**src/rtl/guess_entry_ctrl.sv**
```systemverilog
// guess_entry_ctrl: keypad digit entry for secret/guess banks with a sequential bulls/cows compare.
// Optional macro UNIQUE_DIGIT_CHECK_EN rejects a digit already present in the active bank.
module guess_entry_ctrl #(
  parameter int NUM_DIGITS = 4,
  parameter int DIGIT_W = 4,
  parameter int RADIX = 10,
  parameter int GCNT_W = 8
) (
  input  logic                               clk,
  input  logic                               rst_n,
  input  logic                               key_valid,
  input  logic [DIGIT_W-1:0]                 key_code,
  output logic [NUM_DIGITS*DIGIT_W-1:0]      secret_flat,
  output logic [NUM_DIGITS*DIGIT_W-1:0]      guess_flat,
  output logic [$clog2(NUM_DIGITS+1)-1:0]    cursor,
  output logic [1:0]                         phase,
  output logic                               busy,
  output logic                               key_err,
  output logic                               result_valid,
  output logic [$clog2(NUM_DIGITS+1)-1:0]    a_count,
  output logic [$clog2(NUM_DIGITS+1)-1:0]    b_count,
  output logic                               win,
  output logic [GCNT_W-1:0]                  guess_cnt
);
  localparam int CW = $clog2(NUM_DIGITS+1);
  localparam logic [CW-1:0] FULL = CW'(NUM_DIGITS);
  localparam logic [DIGIT_W-1:0] K_BACK = DIGIT_W'(RADIX);
  localparam logic [DIGIT_W-1:0] K_CLEAR = DIGIT_W'(RADIX+1);
  localparam logic [DIGIT_W-1:0] K_ENTER = DIGIT_W'(RADIX+2);
  typedef enum logic [1:0] {SECRET, GUESS, CHECK, DONE} state_t;
  state_t st;
  logic [DIGIT_W-1:0] secret [NUM_DIGITS];
  logic [DIGIT_W-1:0] guess [NUM_DIGITS];
  logic [DIGIT_W-1:0] g_cur, s_cur;
  logic [CW-1:0] idx, acc_a, acc_b, hit_b;
  logic hit_a, dup;
  assign phase = st;
  assign busy = st == CHECK;
  assign hit_a = g_cur == s_cur;
  // cows for the current index: guess digit against every other secret position
  always_comb begin
    secret_flat = '0;
    guess_flat = '0;
    g_cur = '0;
    s_cur = '0;
    hit_b = '0;
    for (int i = 0; i < NUM_DIGITS; i++) begin
      secret_flat[i*DIGIT_W +: DIGIT_W] = secret[i];
      guess_flat[i*DIGIT_W +: DIGIT_W] = guess[i];
      if (idx == CW'(i)) begin
        g_cur = guess[i];
        s_cur = secret[i];
      end
    end
    for (int j = 0; j < NUM_DIGITS; j++)
      if (idx != CW'(j) && g_cur == secret[j]) hit_b = hit_b + CW'(1);
  end
`ifdef UNIQUE_DIGIT_CHECK_EN
  always_comb begin
    dup = 1'b0;
    for (int j = 0; j < NUM_DIGITS; j++)
      if (CW'(j) < cursor && key_code == (st == GUESS ? guess[j] : secret[j])) dup = 1'b1;
  end
`else
  assign dup = 1'b0;
`endif
  always_ff @(posedge clk or negedge rst_n) begin
    if (!rst_n) begin
      for (int i = 0; i < NUM_DIGITS; i++) begin
        secret[i] <= '0;
        guess[i] <= '0;
      end
      st <= SECRET;
      cursor <= '0;
      key_err <= 1'b0;
      result_valid <= 1'b0;
      win <= 1'b0;
      a_count <= '0;
      b_count <= '0;
      guess_cnt <= '0;
      idx <= '0;
      acc_a <= '0;
      acc_b <= '0;
    end else begin
      key_err <= 1'b0;
      result_valid <= 1'b0;
      case (st)
        CHECK: begin
          if (idx == FULL) begin
            a_count <= acc_a;
            b_count <= acc_b;
            result_valid <= 1'b1;
            if (~&guess_cnt) guess_cnt <= guess_cnt + GCNT_W'(1);
            if (acc_a == FULL) begin
              win <= 1'b1;
              st <= DONE;
            end else begin
              st <= GUESS;
              cursor <= '0;
              for (int i = 0; i < NUM_DIGITS; i++) guess[i] <= '0;
            end
          end else begin
            acc_a <= acc_a + CW'(hit_a);
            acc_b <= acc_b + hit_b;
            idx <= idx + CW'(1);
          end
        end
        DONE: begin
          if (key_valid && key_code == K_CLEAR) begin
            for (int i = 0; i < NUM_DIGITS; i++) begin
              secret[i] <= '0;
              guess[i] <= '0;
            end
            cursor <= '0;
            win <= 1'b0;
            guess_cnt <= '0;
            st <= SECRET;
          end
        end
        default: begin
          if (key_valid) begin
            if (key_code < K_BACK) begin
              if (cursor == FULL || dup) key_err <= 1'b1;
              else begin
                for (int i = 0; i < NUM_DIGITS; i++)
                  if (cursor == CW'(i)) begin
                    if (st == SECRET) secret[i] <= key_code;
                    else guess[i] <= key_code;
                  end
                cursor <= cursor + CW'(1);
              end
            end else if (key_code == K_BACK) begin
              if (cursor == '0) key_err <= 1'b1;
              else begin
                for (int i = 0; i < NUM_DIGITS; i++)
                  if (cursor == CW'(i+1)) begin
                    if (st == SECRET) secret[i] <= '0;
                    else guess[i] <= '0;
                  end
                cursor <= cursor - CW'(1);
              end
            end else if (key_code == K_CLEAR) begin
              for (int i = 0; i < NUM_DIGITS; i++) begin
                if (st == SECRET) secret[i] <= '0;
                else guess[i] <= '0;
              end
              cursor <= '0;
            end else if (key_code == K_ENTER) begin
              if (cursor != FULL) key_err <= 1'b1;
              else if (st == SECRET) begin
                st <= GUESS;
                cursor <= '0;
                for (int i = 0; i < NUM_DIGITS; i++) guess[i] <= '0;
              end else begin
                st <= CHECK;
                idx <= '0;
                acc_a <= '0;
                acc_b <= '0;
              end
            end
          end
        end
      endcase
    end
  end
endmodule

```
**config.mk**
```make
export PLATFORM = asap7
export DESIGN_NAME = guess_entry_ctrl
export DESIGN_NICKNAME = d
export VERILOG_FILES = /design/src/rtl/guess_entry_ctrl.sv
export SDC_FILE = /design/constraint.sdc
export NUM_CORES = 1
export LEC_CHECK = 0
export BUFFER_PORTS_ARGS = -buffer_cell BUFx4_ASAP7_75t_R
export CORE_ASPECT_RATIO = 0.6
export CORE_UTILIZATION = 50
export CORNER = BC
export DETAILED_ROUTE_END_ITERATION = 7
export GPL_ROUTABILITY_DRIVEN = 0
export HOLD_SLACK_MARGIN = 12.0
export PLACE_DENSITY = 0.72
export SKIP_CTS_REPAIR_TIMING = 1
export SLEW_MARGIN = 20
export SYNTH_ARGS = -nofsm -noshare
export SYNTH_HDL_FRONTEND = slang
export SYNTH_SLANG_ARGS = --single-unit
```
**constraint.sdc**
```tcl
# times in ps, capacitances in fF
create_clock -name clk -period 1000 [get_ports clk]
set_input_delay 150 -clock clk [delete_from_list [all_inputs] [get_ports clk]]
set_output_delay 150 -clock clk [all_outputs]
set_load 2 [all_outputs]
```
==> results_tabular.tex, run 1 <==
\begin{tabular}{lr}
\hline
Metric & Value \\
\hline
\multicolumn{2}{l}{\textbf{Flow run}} \\
\quad Total of max-cap violations & 0 \\
\multicolumn{2}{l}{\textbf{Global route}} \\
\quad Aggregate global-route resource usage & 10.39\% \\
\quad Number of global-route vias before repair & 4,204 \\
\quad Fraction of M3 tracks used by global routing & 17.52\% \\
\quad Pin count of the biggest net entering global routing & 64 \\
\quad M2 demand-to-capacity share in global routing & 27.61\% \\
\quad Grt peak-use layer & M2 \\
\quad M4 Track Usage GR & 4.213\% \\
\quad GRT Residual Overflow & 0 \\
\quad Global-route wire length before repair & 2244 um \\
\multicolumn{2}{l}{\textbf{Critical path}} \\
\quad Slowest cell on the critical path & DFFASRHQNx1 \\
\quad Sort of element at the end of the critical path & flip-flop \\
\quad Max Fanout on Critical Path & 29 \\
\quad CP Data Arrival Time & 557 ps \\
\quad WP depth & 13 \\
\quad CP Buf/Inv Count & 1 \\
\quad CP cell instances & INVx1, OR4x1, OA211x2, XNOR2x2, OR4x1, AOI21x1, FAx1, OR3x2, XOR2x2, FAx1, OR3x1, NAND2x1, AO221x1 \\
\quad Startpoint Class & flip-flop \\
\quad Required time at the worst-slack endpoint & 1034 ps \\
\quad CP max stage delay & 113 ps \\
\quad Worst reg-to-reg path cell count & 13 \\
\quad Type of the worst setup path & flip-flop to flip-flop \\
\quad Gate family responsible for the most delay along the worst path & simple AND/OR/NAND/NOR gates \\
\multicolumn{2}{l}{\textbf{Yosys}} \\
\quad Number of synthesized register bits & 63 \\
\quad Post-Syn Instances & 470 \\
\quad Flip-flop cell with the highest count after synthesis & DFFASRHQNx1 \\
\quad Sequential element share of the synthesized area & 38.40\% \\
\quad Warnings from Yosys & 1 \\
\quad Portion of synthesized cell area occupied by the leading cell type & 38.40\% \\
\quad Cell with the most instances after synthesis & INVx1 \\
\quad Average instance area after synthesis & 0.1323 um2 \\
\quad Most frequent cells after synthesis & INVx1 (72), DFFASRHQNx1 (63), AO21x1 (44) \\
\quad Fraction of registers with async set or reset after synthesis & 100.0\% \\
\quad Total standard cell area after synthesis & 62.20 um2 \\
\quad Number of different library cells in the post-synthesis netlist & 39 \\
\quad Area contributors post-synth & DFFASRHQNx1 (38\%), AO21x1 (6.2\%), XNOR2x2 (5.4\%) \\
\quad Cell type contributing the most total cell area after synthesis & DFFASRHQNx1 \\
\multicolumn{2}{l}{\textbf{Routing}} \\
\quad Amount of wire on M4 after detailed routing & 219 um \\
\quad M3 Routed Length & 624 um \\
\quad WL per Instance & 2.259 um \\
\quad Post-route DRC violation count & 0 \\
\quad Routed vias/inst & 7.534 \\
\quad Detailed router's first-iteration violation count & 156 \\
\quad Number of detailed-routing iterations run before antenna repair & 4 \\
\quad Routed WL & 1459 um \\
\quad Total vias in the final route & 4,867 \\
\quad Antenna-violating nets left & 0 \\
\quad M2 wire length & 583 um \\
\multicolumn{2}{l}{\textbf{Finish}} \\
\quad Proportion of layout cells with a drive suffix above 1 & 30.48\% \\
\quad Antenna diode count & 0 \\
\quad Relative area change from synthesis to final layout & 16.83\% \\
\quad Layout filler cell count & 695 \\
\quad Sequential cell area & 23.88 um2 \\
\quad Post-Layout Inst Area & 72.67 um2 \\
\quad Final non-filler cell total & 646 \\
\quad Share of the core filled with cells & 60.44\% \\
\quad Area used by multi-input combinational logic & 32.78 um2 \\
\quad Number of nets in the layout & 588 \\
\multicolumn{2}{l}{\textbf{Timing}} \\
\quad Final worst-path cycle share & 52.35\% \\
\quad Finish-stage setup viols & 0 \\
\quad Setup repair after global routing missed its margin & no \\
\quad Final hold slack & 38.67 ps \\
\quad Min setup slack post-route & 476.5 ps \\
\quad Achievable Freq & 1910 MHz \\
\quad Worst slew pin tran & 172.0 ps \\
\quad Accumulated negative setup slack & 0 ps \\
\quad Final max-slew violation count & 0 \\
\quad Max-slew headroom at the worst pin & 46.24\% \\
\quad Final clock skew & 3.348 ps \\
\quad Final worst path period need & 523.5 ps \\
\quad Endpoints failing hold & 0 \\
\multicolumn{2}{l}{\textbf{Clocking}} \\
\quad Root buffer cell & BUFx4 \\
\quad TritonCTS clock tree & done \\
\quad Register clock-pin slew on the reported worst setup and hold paths & 18 ps \\
\quad Number of buffers created by CTS & 9 \\
\quad Clock Sink Count & 63 \\
\quad Clock insertion delay at the later pin of the skew report & 47 ps \\
\quad H-tree depth & 3 \\
\quad CTS max path bufs & 2 \\
\multicolumn{2}{l}{\textbf{Placed design}} \\
\quad IO buf count & 61 \\
\quad Placed Area & 70.71 um2 \\
\quad Post-placement setup slack & 484.5 ps \\
\quad Placed Instances & 630 \\
\quad Detailed placement HPWL & 1108 um \\
\multicolumn{2}{l}{\textbf{Floorplan}} \\
\quad Top-Level Pins & 62 \\
\quad Die ar. & 174.5 um2 \\
\quad Number of rows created at floorplan & 31 \\
\quad Die height & 10.64 um \\
\quad Starting utilization of the core area & 51.73\% \\
\quad Placeable Area & 120.2 um2 \\
\quad Die Span X & 16.40 um \\
\multicolumn{2}{l}{\textbf{Pwr}} \\
\quad Power Density & 10,590 nW/um2 \\
\quad Worst IR Drop VDD & 3.270 mV \\
\quad Total power of the final layout & 0.7697 mW \\
\quad Leakage & 38.55 nW \\
\multicolumn{2}{l}{\textbf{Hold path}} \\
\quad Worst hold path type & flip-flop to flip-flop \\
\quad Instance count along the most critical hold path & 1 \\
\multicolumn{2}{l}{\textbf{Outcome}} \\
\quad Status & finished, final reports clean \\
\hline
\end{tabular}
[sequential cells by signal (all words and copies together), names as in the netlist]
name          flops
cursor            3
key_err           1
secret_flat      16
guess_cnt         8
guess_flat       16
acc_a             3
a_count           3
phase             2
idx               3
result_valid      1
win               1
b_count           3
acc_b             3
[path summary, 6_finish.rpt]
check,from,endpoint,slack [ps]
min,guess_flat[4],guess_flat[4],39
max,idx[0],acc_b[2],476
max in group asynchronous,rst_n,secret_flat[12],844
max reg2reg,idx[0],acc_b[2],476
min reg2reg,guess_flat[4],guess_flat[4],39
min in group asynchronous,rst_n,guess_flat[0],119
[layer usage]
metal  share of wire, %  vias up
M1                    -     1735
M6                0.069        0
M4                   15       47
M3                   43      428
M7                    0        -
M5                  2.1        2
M2                   40     2655
[layout by cell type, fill, tap and decap left out, types with 7 or more instances in the layout]
cell         count
DFFASRHQNx1     63
OA21x2          24
AND3x1          28
TIEHIx1         63
INVx1           72
BUFx4           70
AO21x1          44
NOR2x1          26
OAI22x1         20
OA211x2         13
OAI21x1         10
OR4x1            7
OR2x2            9
OR3x1           16
XNOR2x2         21
NAND2x1         29
AND2x2          20
[where the power goes]
group | switching (mW) | internal [mW] | leakage (nW)
Combinational | 0.237 | 0.246 | 30.0
Sequential | 0.0624 | 0.142 | 6.92
Clock | 0.0375 | 0.0447 | 1.61
Total | 0.337 | 0.433 | 38.6
[final cells by class]
type                    count  share of cell area (%)
multi-input cells         307                   45.10
well taps                  62                   2.488
flip-flops and latches     63                   32.87
tie cells                  63                   3.792
repair buffers             61                   8.567
clock buffers              13                   2.327
inverters                  74                   4.494
clock inverters             3                  0.3612
[cells by family after synthesis]
family | Yosys count | synth area share (%)
simple gates | 149 | 21.89
compound gates | 131 | 23.65
buf+inv | 99 | 8.837
flops | 63 | 38.40
xor+xnor | 25 | 6.493
fa+ha+maj | 2 | 0.6564
other cells | 1 | 0.07032
Note: power is estimated with default switching activity, not from simulation.
==> inputs of run 2 (changes only) <==
Clock period 1000 ps to 530 ps, I/O delays scaled along.
==> run 2 against run 1 <==
- clock power increased by 100%
- count of clock-buffer cells in the layout rose by 1
- clock skew is 0.50 ps higher
- core utilization increased by 0.22 points
- final area rose by 0.36%
- critical endpoint unchanged
- total power is 90% higher
==> results_tabular.tex, run 2 (same netlist as run 1, synthesis figures left out) <==
\begin{tabular}{lr}
\hline
Metric & Value \\
\hline
\multicolumn{2}{l}{\textbf{Finish}} \\
\quad Sequential cell area & 23.88 um2 \\
\quad Most frequent cells in the layout & INVx1 (72), BUFx4 (70), DFFASRHQNx1 (63), TIEHIx1 (63), AO21x1 (44) \\
\quad Number of nets in the layout & 589 \\
\quad Relative area change from synthesis to final layout & 17.25\% \\
\quad Proportion of layout cells with a drive suffix above 1 & 30.60\% \\
\quad Leading cell type in the layout, fill and taps excluded & INVx1 \\
\quad Layout filler cell count & 689 \\
\quad Area used by multi-input combinational logic & 32.78 um2 \\
\quad Antenna diode count & 0 \\
\multicolumn{2}{l}{\textbf{Floorplan}} \\
\quad Die Span X & 16.40 um \\
\quad Top-Level Pins & 62 \\
\quad Die height & 10.64 um \\
\quad Die ar. & 174.5 um2 \\
\quad Number of rows created at floorplan & 31 \\
\quad Placeable Area & 120.2 um2 \\
\quad Starting utilization of the core area & 51.73\% \\
\multicolumn{2}{l}{\textbf{Critical path}} \\
\quad Type of the worst setup path & flip-flop to flip-flop \\
\quad Gate family responsible for the most delay along the worst path & simple AND/OR/NAND/NOR gates \\
\quad Reg-to-reg critical path endpoint & acc\_b[2] \\
\quad Sort of element at the end of the critical path & flip-flop \\
\quad CP Data Arrival Time & 492 ps \\
\quad Slowest cell on the critical path & DFFASRHQNx1 \\
\quad R2R Setup Slk & 71 ps \\
\quad Beginning of the worst register-to-register path & idx[1] \\
\quad CP max stage delay & 77 ps \\
\quad Startpoint Class & flip-flop \\
\quad Required time at the worst-slack endpoint & 563 ps \\
\quad CP cell instances & NAND2x1, OA22x2, OA211x2, XNOR2x2, OR4x1, AOI21x1, FAx1, OR3x2, XOR2x2, FAx1, OR3x1, NAND2x1, AO221x1 \\
\quad Worst reg-to-reg path cell count & 13 \\
\quad CP Buf/Inv Count & 0 \\
\quad Max Fanout on Critical Path & 14 \\
\multicolumn{2}{l}{\textbf{Hold path}} \\
\quad Hold Startpoint & guess\_flat[8] \\
\quad End of the worst hold path & guess\_flat[8] \\
\quad Worst hold path type & flip-flop to flip-flop \\
\quad Instance count along the most critical hold path & 1 \\
\multicolumn{2}{l}{\textbf{Placed design}} \\
\quad Detailed placement HPWL & 1118 um \\
\quad IO buf count & 61 \\
\quad Post-placement setup slack & 78.51 ps \\
\multicolumn{2}{l}{\textbf{Timing}} \\
\quad Min setup slack post-route & 70.57 ps \\
\quad Accumulated negative setup slack & 0 ps \\
\quad Finish-stage setup viols & 0 \\
\quad Final clock skew & 3.851 ps \\
\quad Achievable Freq & 2177 MHz \\
\quad Endpoints failing hold & 0 \\
\quad Max-slew headroom at the worst pin & 55.76\% \\
\quad Final hold slack & 38.83 ps \\
\quad Worst slew pin tran & 141.6 ps \\
\quad Final max-slew violation count & 0 \\
\quad Final worst path period need & 459.4 ps \\
\quad Final worst-path cycle share & 86.68\% \\
\quad Setup repair after global routing missed its margin & no \\
\multicolumn{2}{l}{\textbf{Routing}} \\
\quad WL per Instance & 2.244 um \\
\quad Total vias in the final route & 4,794 \\
\quad Number of detailed-routing iterations run before antenna repair & 3 \\
\quad Post-route DRC violation count & 0 \\
\quad Routed vias/inst & 7.410 \\
\quad Routed WL & 1452 um \\
\quad Amount of wire on M4 after detailed routing & 225 um \\
\quad Detailed router's first-iteration violation count & 147 \\
\quad M2 wire length & 584 um \\
\quad M3 Routed Length & 603 um \\
\quad Antenna-violating nets left & 0 \\
\multicolumn{2}{l}{\textbf{Flow run}} \\
\quad Total of max-cap violations & 0 \\
\multicolumn{2}{l}{\textbf{Clocking}} \\
\quad H-tree depth & 3 \\
\quad Register clock-pin slew on the reported worst setup and hold paths & 18 ps \\
\quad TritonCTS clock tree & done \\
\quad Clock insertion delay at the later pin of the skew report & 48 ps \\
\quad Clock Sink Count & 63 \\
\quad CTS max path bufs & 2 \\
\quad Root buffer cell & BUFx4 \\
\quad Number of buffers created by CTS & 9 \\
\multicolumn{2}{l}{\textbf{Pwr}} \\
\quad Worst IR Drop VDD & 4.900 mV \\
\quad Power Density & 20,060 nW/um2 \\
\quad Leakage & 38.82 nW \\
\multicolumn{2}{l}{\textbf{Global route}} \\
\quad Global-route wire length before repair & 2241 um \\
\quad Pin count of the biggest net entering global routing & 64 \\
\quad Aggregate global-route resource usage & 10.33\% \\
\quad Number of global-route vias before repair & 4,132 \\
\quad GRT Residual Overflow & 0 \\
\multicolumn{2}{l}{\textbf{Outcome}} \\
\quad Status & finished, final reports clean \\
\hline
\end{tabular}
[run 2: changes by cell type in the layout (fill, tap and decap cells not counted)]
cell	delta
BUFx3	+1
INVx5	+1
BUFx12	+1
INVx3	-1
INVx4	-1
[run 2: cell type report]
type / count / area share (%)
sequential: 63 / 32.75
tie: 63 / 3.778
inverter: 74 / 4.478
clock buffer: 14 / 2.639
timing repair buffer: 62 / 8.657
clock inverter: 2 / 0.2799
tap: 62 / 2.479
multi-input combinational: 307 / 44.94
[run 2: layer usage]
metal,track usage [%],vias up,share of wire (%)
M1,-,1738,-
M2,27.61,2582,40
M3,17.00,425,42
M4,4.190,49,15
M5,2.259,0,2.6
M6,0,0,0
M7,0,-,0
[run 2: worst max path at each step]
stage | start | to | slack [ps] | depth (start not counted)
after floorplan | idx[1] | acc_b[2] | 123 | 14
after global placement | idx[0] | acc_b[2] | 88 | 14
after detailed placement | idx[0] | acc_b[2] | 79 | 14
after CTS | idx[0] | acc_b[2] | 75 | 14
after global routing | idx[1] | acc_b[2] | 57 | 13
final | idx[1] | acc_b[2] | 71 | 13
[run 2: through the flow]
step	power (mW)	util, %	cells	area [um2]
6_report	1.463	60.66	647	72.93
5_1_grt	1.510	60.66	647	72.93
4_1_cts	1.461	60.66	647	72.93
3_5_place_dp	1.295	58.89	631	70.80
3_3_place_gp	1.281	58.89	631	70.80
2_1_floorplan	1.124	-	532	64.91
[run 2: report_power, final]
group / internal [mW] / switching, mW
Sequential: 0.268 / 0.109
Combinational: 0.464 / 0.455
Clock: 0.0963 / 0.0707
Total: 0.828 / 0.635
==> inputs of run 3 (changes only) <==
Settings changed: ABC_AREA from default to 1, PLACE_DENSITY 0.72 to 0.71.
==> run 3 against run 2 <==
- first-iteration DRC count shrank 24%
- core utilization fell by 0.49 points
- global-route usage is 0.34 points lower
- count of clock-buffer cells in the layout down 2
- die area increased by 12%
- sequential share of layout area decreased by 3.7 points
- routed wire length rose by 8.2%
- final area increased by 13%
- total power grew 1.0%
- synthesized area rose by 14%
- largest cell class unchanged
- largest power group unchanged
==> results_tabular.tex, run 3 <==
\begin{tabular}{lr}
\hline
Metric & Value \\
\hline
\multicolumn{2}{l}{\textbf{Finish}} \\
\quad Sequential cell area & 23.88 um2 \\
\quad Area used by multi-input combinational logic & 40.96 um2 \\
\quad Leading cell type in the layout, fill and taps excluded & NAND2x1 \\
\quad Proportion of layout cells with a drive suffix above 1 & 24.82\% \\
\quad Share of the core filled with cells & 60.17\% \\
\quad Antenna diode count & 0 \\
\quad Number of nets in the layout & 681 \\
\quad Most frequent cells in the layout & NAND2x1 (86), INVx1 (83), BUFx4 (70), DFFASRHQNx1 (63), TIEHIx1 (63) \\
\quad Relative area change from synthesis to final layout & 15.93\% \\
\quad Layout filler cell count & 757 \\
\multicolumn{2}{l}{\textbf{Critical path}} \\
\quad CP Data Arrival Time & 482 ps \\
\quad Max Fanout on Critical Path & 8 \\
\quad CP cell instances & NAND2x2, NOR2x2, NAND2x1, OAI21x1, NOR2x2, XOR2x2, AND5x1, FAx1, BUFx3, INVx1, NOR3x1, OAI21x1, INVx1, FAx1, XOR2x2, AND2x2, OAI21x1 \\
\quad Slowest cell on the critical path & DFFASRHQNx1 \\
\quad Type of the worst setup path & flip-flop to flip-flop \\
\quad R2R Setup Slk & 85 ps \\
\quad Required time at the worst-slack endpoint & 566 ps \\
\quad Sort of element at the end of the critical path & flip-flop \\
\quad Critical path capture point & acc\_b[2] \\
\quad Reg-to-reg critical path endpoint & acc\_b[2] \\
\quad CP max stage delay & 75 ps \\
\quad Worst reg-to-reg path cell count & 17 \\
\quad Beginning of the worst register-to-register path & idx[2] \\
\quad Cell repeated most along the worst path & OAI21x1 \\
\quad Startpoint Class & flip-flop \\
\quad Timing startpoint of the critical path & idx[2] \\
\multicolumn{2}{l}{\textbf{Yosys}} \\
\quad Number of different library cells in the post-synthesis netlist & 37 \\
\quad Simple-Gate Fraction of Synth Area & 32.07\% \\
\quad Warnings from Yosys & 1 \\
\quad Portion of synthesized cell area occupied by the leading cell type & 33.68\% \\
\quad Most frequent cells after synthesis & NAND2x1 (86), INVx1 (83), DFFASRHQNx1 (63) \\
\quad Xor and xnor fraction of the mapped netlist area & 5.448\% \\
\quad Number of synthesized register bits & 63 \\
\quad Adder and majority gate portion of the synthesized area & 0.5757\% \\
\quad Largest family of logic cells by synthesized area & simple AND/OR/NAND/NOR gates \\
\quad Flip-flop cell with the highest count after synthesis & DFFASRHQNx1 \\
\quad Compound-Gate Fraction of Synth Area & 19.65\% \\
\quad Total standard cell area after synthesis & 70.92 um2 \\
\quad Fraction of registers with async set or reset after synthesis & 100.0\% \\
\quad Sequential element share of the synthesized area & 33.68\% \\
\quad Post-Syn Instances & 550 \\
\quad Area contributors post-synth & DFFASRHQNx1 (34\%), NAND2x1 (11\%), NOR2x1 (6.3\%) \\
\quad Cell with the most instances after synthesis & NAND2x1 \\
\quad Cell type contributing the most total cell area after synthesis & DFFASRHQNx1 \\
\quad Average instance area after synthesis & 0.1289 um2 \\
\multicolumn{2}{l}{\textbf{Clocking}} \\
\quad Register clock-pin slew on the reported worst setup and hold paths & 17 ps \\
\quad CTS max path bufs & 2 \\
\quad Clock Sink Count & 63 \\
\quad Root buffer cell & BUFx4 \\
\quad Number of buffers created by CTS & 9 \\
\quad H-tree depth & 3 \\
\quad Clock insertion delay at the later pin of the skew report & 49 ps \\
\quad TritonCTS clock tree & done \\
\multicolumn{2}{l}{\textbf{Timing}} \\
\quad Accumulated negative setup slack & 0 ps \\
\quad Achievable Freq & 2245 MHz \\
\quad Finish-stage setup viols & 0 \\
\quad Max-slew headroom at the worst pin & 40.21\% \\
\quad Worst slew pin tran & 191.3 ps \\
\quad Final clock skew & 3.693 ps \\
\quad Final worst path period need & 445.4 ps \\
\quad Setup repair after global routing missed its margin & no \\
\quad Final max-slew violation count & 0 \\
\quad Endpoints failing hold & 0 \\
\quad Final worst-path cycle share & 84.03\% \\
\multicolumn{2}{l}{\textbf{Pwr}} \\
\quad Leakage & 44.51 nW \\
\quad Part of the power in registers & 22.7\% \\
\quad Worst IR Drop VDD & 5.063 mV \\
\quad Fraction of power consumed by combinational cells & 67.7\% \\
\quad Sw Pwr & 0.7254 mW \\
\quad Clk network pwr share & 9.6\% \\
\quad Power Density & 17,970 nW/um2 \\
\quad Switching part of the total power & 49.09\% \\
\quad P\_int & 0.7524 mW \\
\multicolumn{2}{l}{\textbf{Routing}} \\
\quad Amount of wire on M4 after detailed routing & 196 um \\
\quad Detailed router's first-iteration violation count & 112 \\
\quad M3 Routed Length & 663 um \\
\quad Number of detailed-routing iterations run before antenna repair & 4 \\
\quad Total vias in the final route & 5,144 \\
\quad Post-route DRC violation count & 0 \\
\quad M2 wire length & 657 um \\
\quad Routed vias/inst & 6.923 \\
\quad Routed WL & 1571 um \\
\quad WL per Instance & 2.114 um \\
\quad Antenna-violating nets left & 0 \\
\multicolumn{2}{l}{\textbf{Floorplan}} \\
\quad Die ar. & 195.0 um2 \\
\quad Die Span X & 17.37 um \\
\quad Starting utilization of the core area & 51.90\% \\
\quad Die height & 11.22 um \\
\quad Number of rows created at floorplan & 33 \\
\quad Placeable Area & 136.6 um2 \\
\quad Top-Level Pins & 62 \\
\multicolumn{2}{l}{\textbf{Global route}} \\
\quad Number of global-route vias before repair & 4,673 \\
\quad Global-route wire length before repair & 2449 um \\
\quad GRT Residual Overflow & 0 \\
\quad Aggregate global-route resource usage & 9.982\% \\
\quad Pin count of the biggest net entering global routing & 64 \\
\multicolumn{2}{l}{\textbf{Flow run}} \\
\quad Total of max-cap violations & 0 \\
\multicolumn{2}{l}{\textbf{Placed design}} \\
\quad IO buf count & 61 \\
\quad Detailed placement HPWL & 1233 um \\
\multicolumn{2}{l}{\textbf{Hold path}} \\
\quad Worst hold path type & input port to async pin \\
\multicolumn{2}{l}{\textbf{Outcome}} \\
\quad Status & finished, final reports clean \\
\hline
\end{tabular}
[run 3: power groups by stage]
stage	Clock [mW]	Combinational [mW]	Sequential [mW]
5_1_grt	0.148	1.04	0.340
3_3_place_gp	0	0.988	0.337
4_1_cts	0.143	1.00	0.335
6_report	0.142	1.00	0.335
2_1_floorplan	0	0.854	0.307
3_5_place_dp	0	1.00	0.338
[run 3: worst min-delay path by stage]
stage | to | cells past startpoint | slack (ps) | start
final | secret_flat[2] | 1 | 38 | rst_n
after global routing | secret_flat[3] | 1 | 39 | secret_flat[3]
after CTS | secret_flat[3] | 1 | 39 | secret_flat[3]
after detailed placement | acc_b[1] | 1 | 38 | acc_b[1]
after global placement | secret_flat[3] | 1 | 38 | secret_flat[3]
after floorplan | acc_b[1] | 1 | 36 | acc_b[1]
[run 3: per-stage QoR]
stage               total power [mW]  setup slack (ps)  cell area, um2  cells  hold WS [ps]
detailed placement             1.338             88.83           80.48    727         37.76
floorplan                      1.161             91.90           73.63    612         36.33
CTS                            1.479             87.18           82.22    743         38.50
finish                         1.478             84.62           82.22    743         37.77
global placement               1.325             97.62           80.48    727         38.06
global route                   1.529             71.24           82.22    743         38.89
[run 3: cell type report]
class,instances,share of cell area [%]
tie,63,3.352
inverter,97,5.551
clock buffer,12,1.702
clock inverter,4,0.4079
tap,66,2.341
timing repair buffer,63,7.785
sequential,63,29.05
multi-input combinational,375,49.81
[run 3: per-layer routing]
metal	GRT usage (%)	part of all wire, %	up-vias
M3	16.82	42	330
M1	-	-	1928
M4	3.417	12	69
M6	0	0	0
M7	0	0	-
M5	2.895	3.4	0
M2	26.14	42	2817
[run 3: kinds of logic (layout without fill, tap and decap cells)]
family                     count (synthesis)  after routing
and+or+nand+nor                          220            220
AOI/OAI and AO/OA                        129            129
buffers and inverters                    111            176
DFF                                       63             63
xor gates and xnor gates                  24             24
adders and majority gates                  2              2
other                                      1             63
[run 3: critical path, delay by kind of cell, from the launching register on]
family	cells	cell delay (ps)
adder cells (fa/ha/maj)	2	52
buffers and inverters	3	43
AND/OR/NAND/NOR	7	166
flip-flops	1	75
AO/OA/AOI/OAI	3	39
XOR/XNOR	2	52
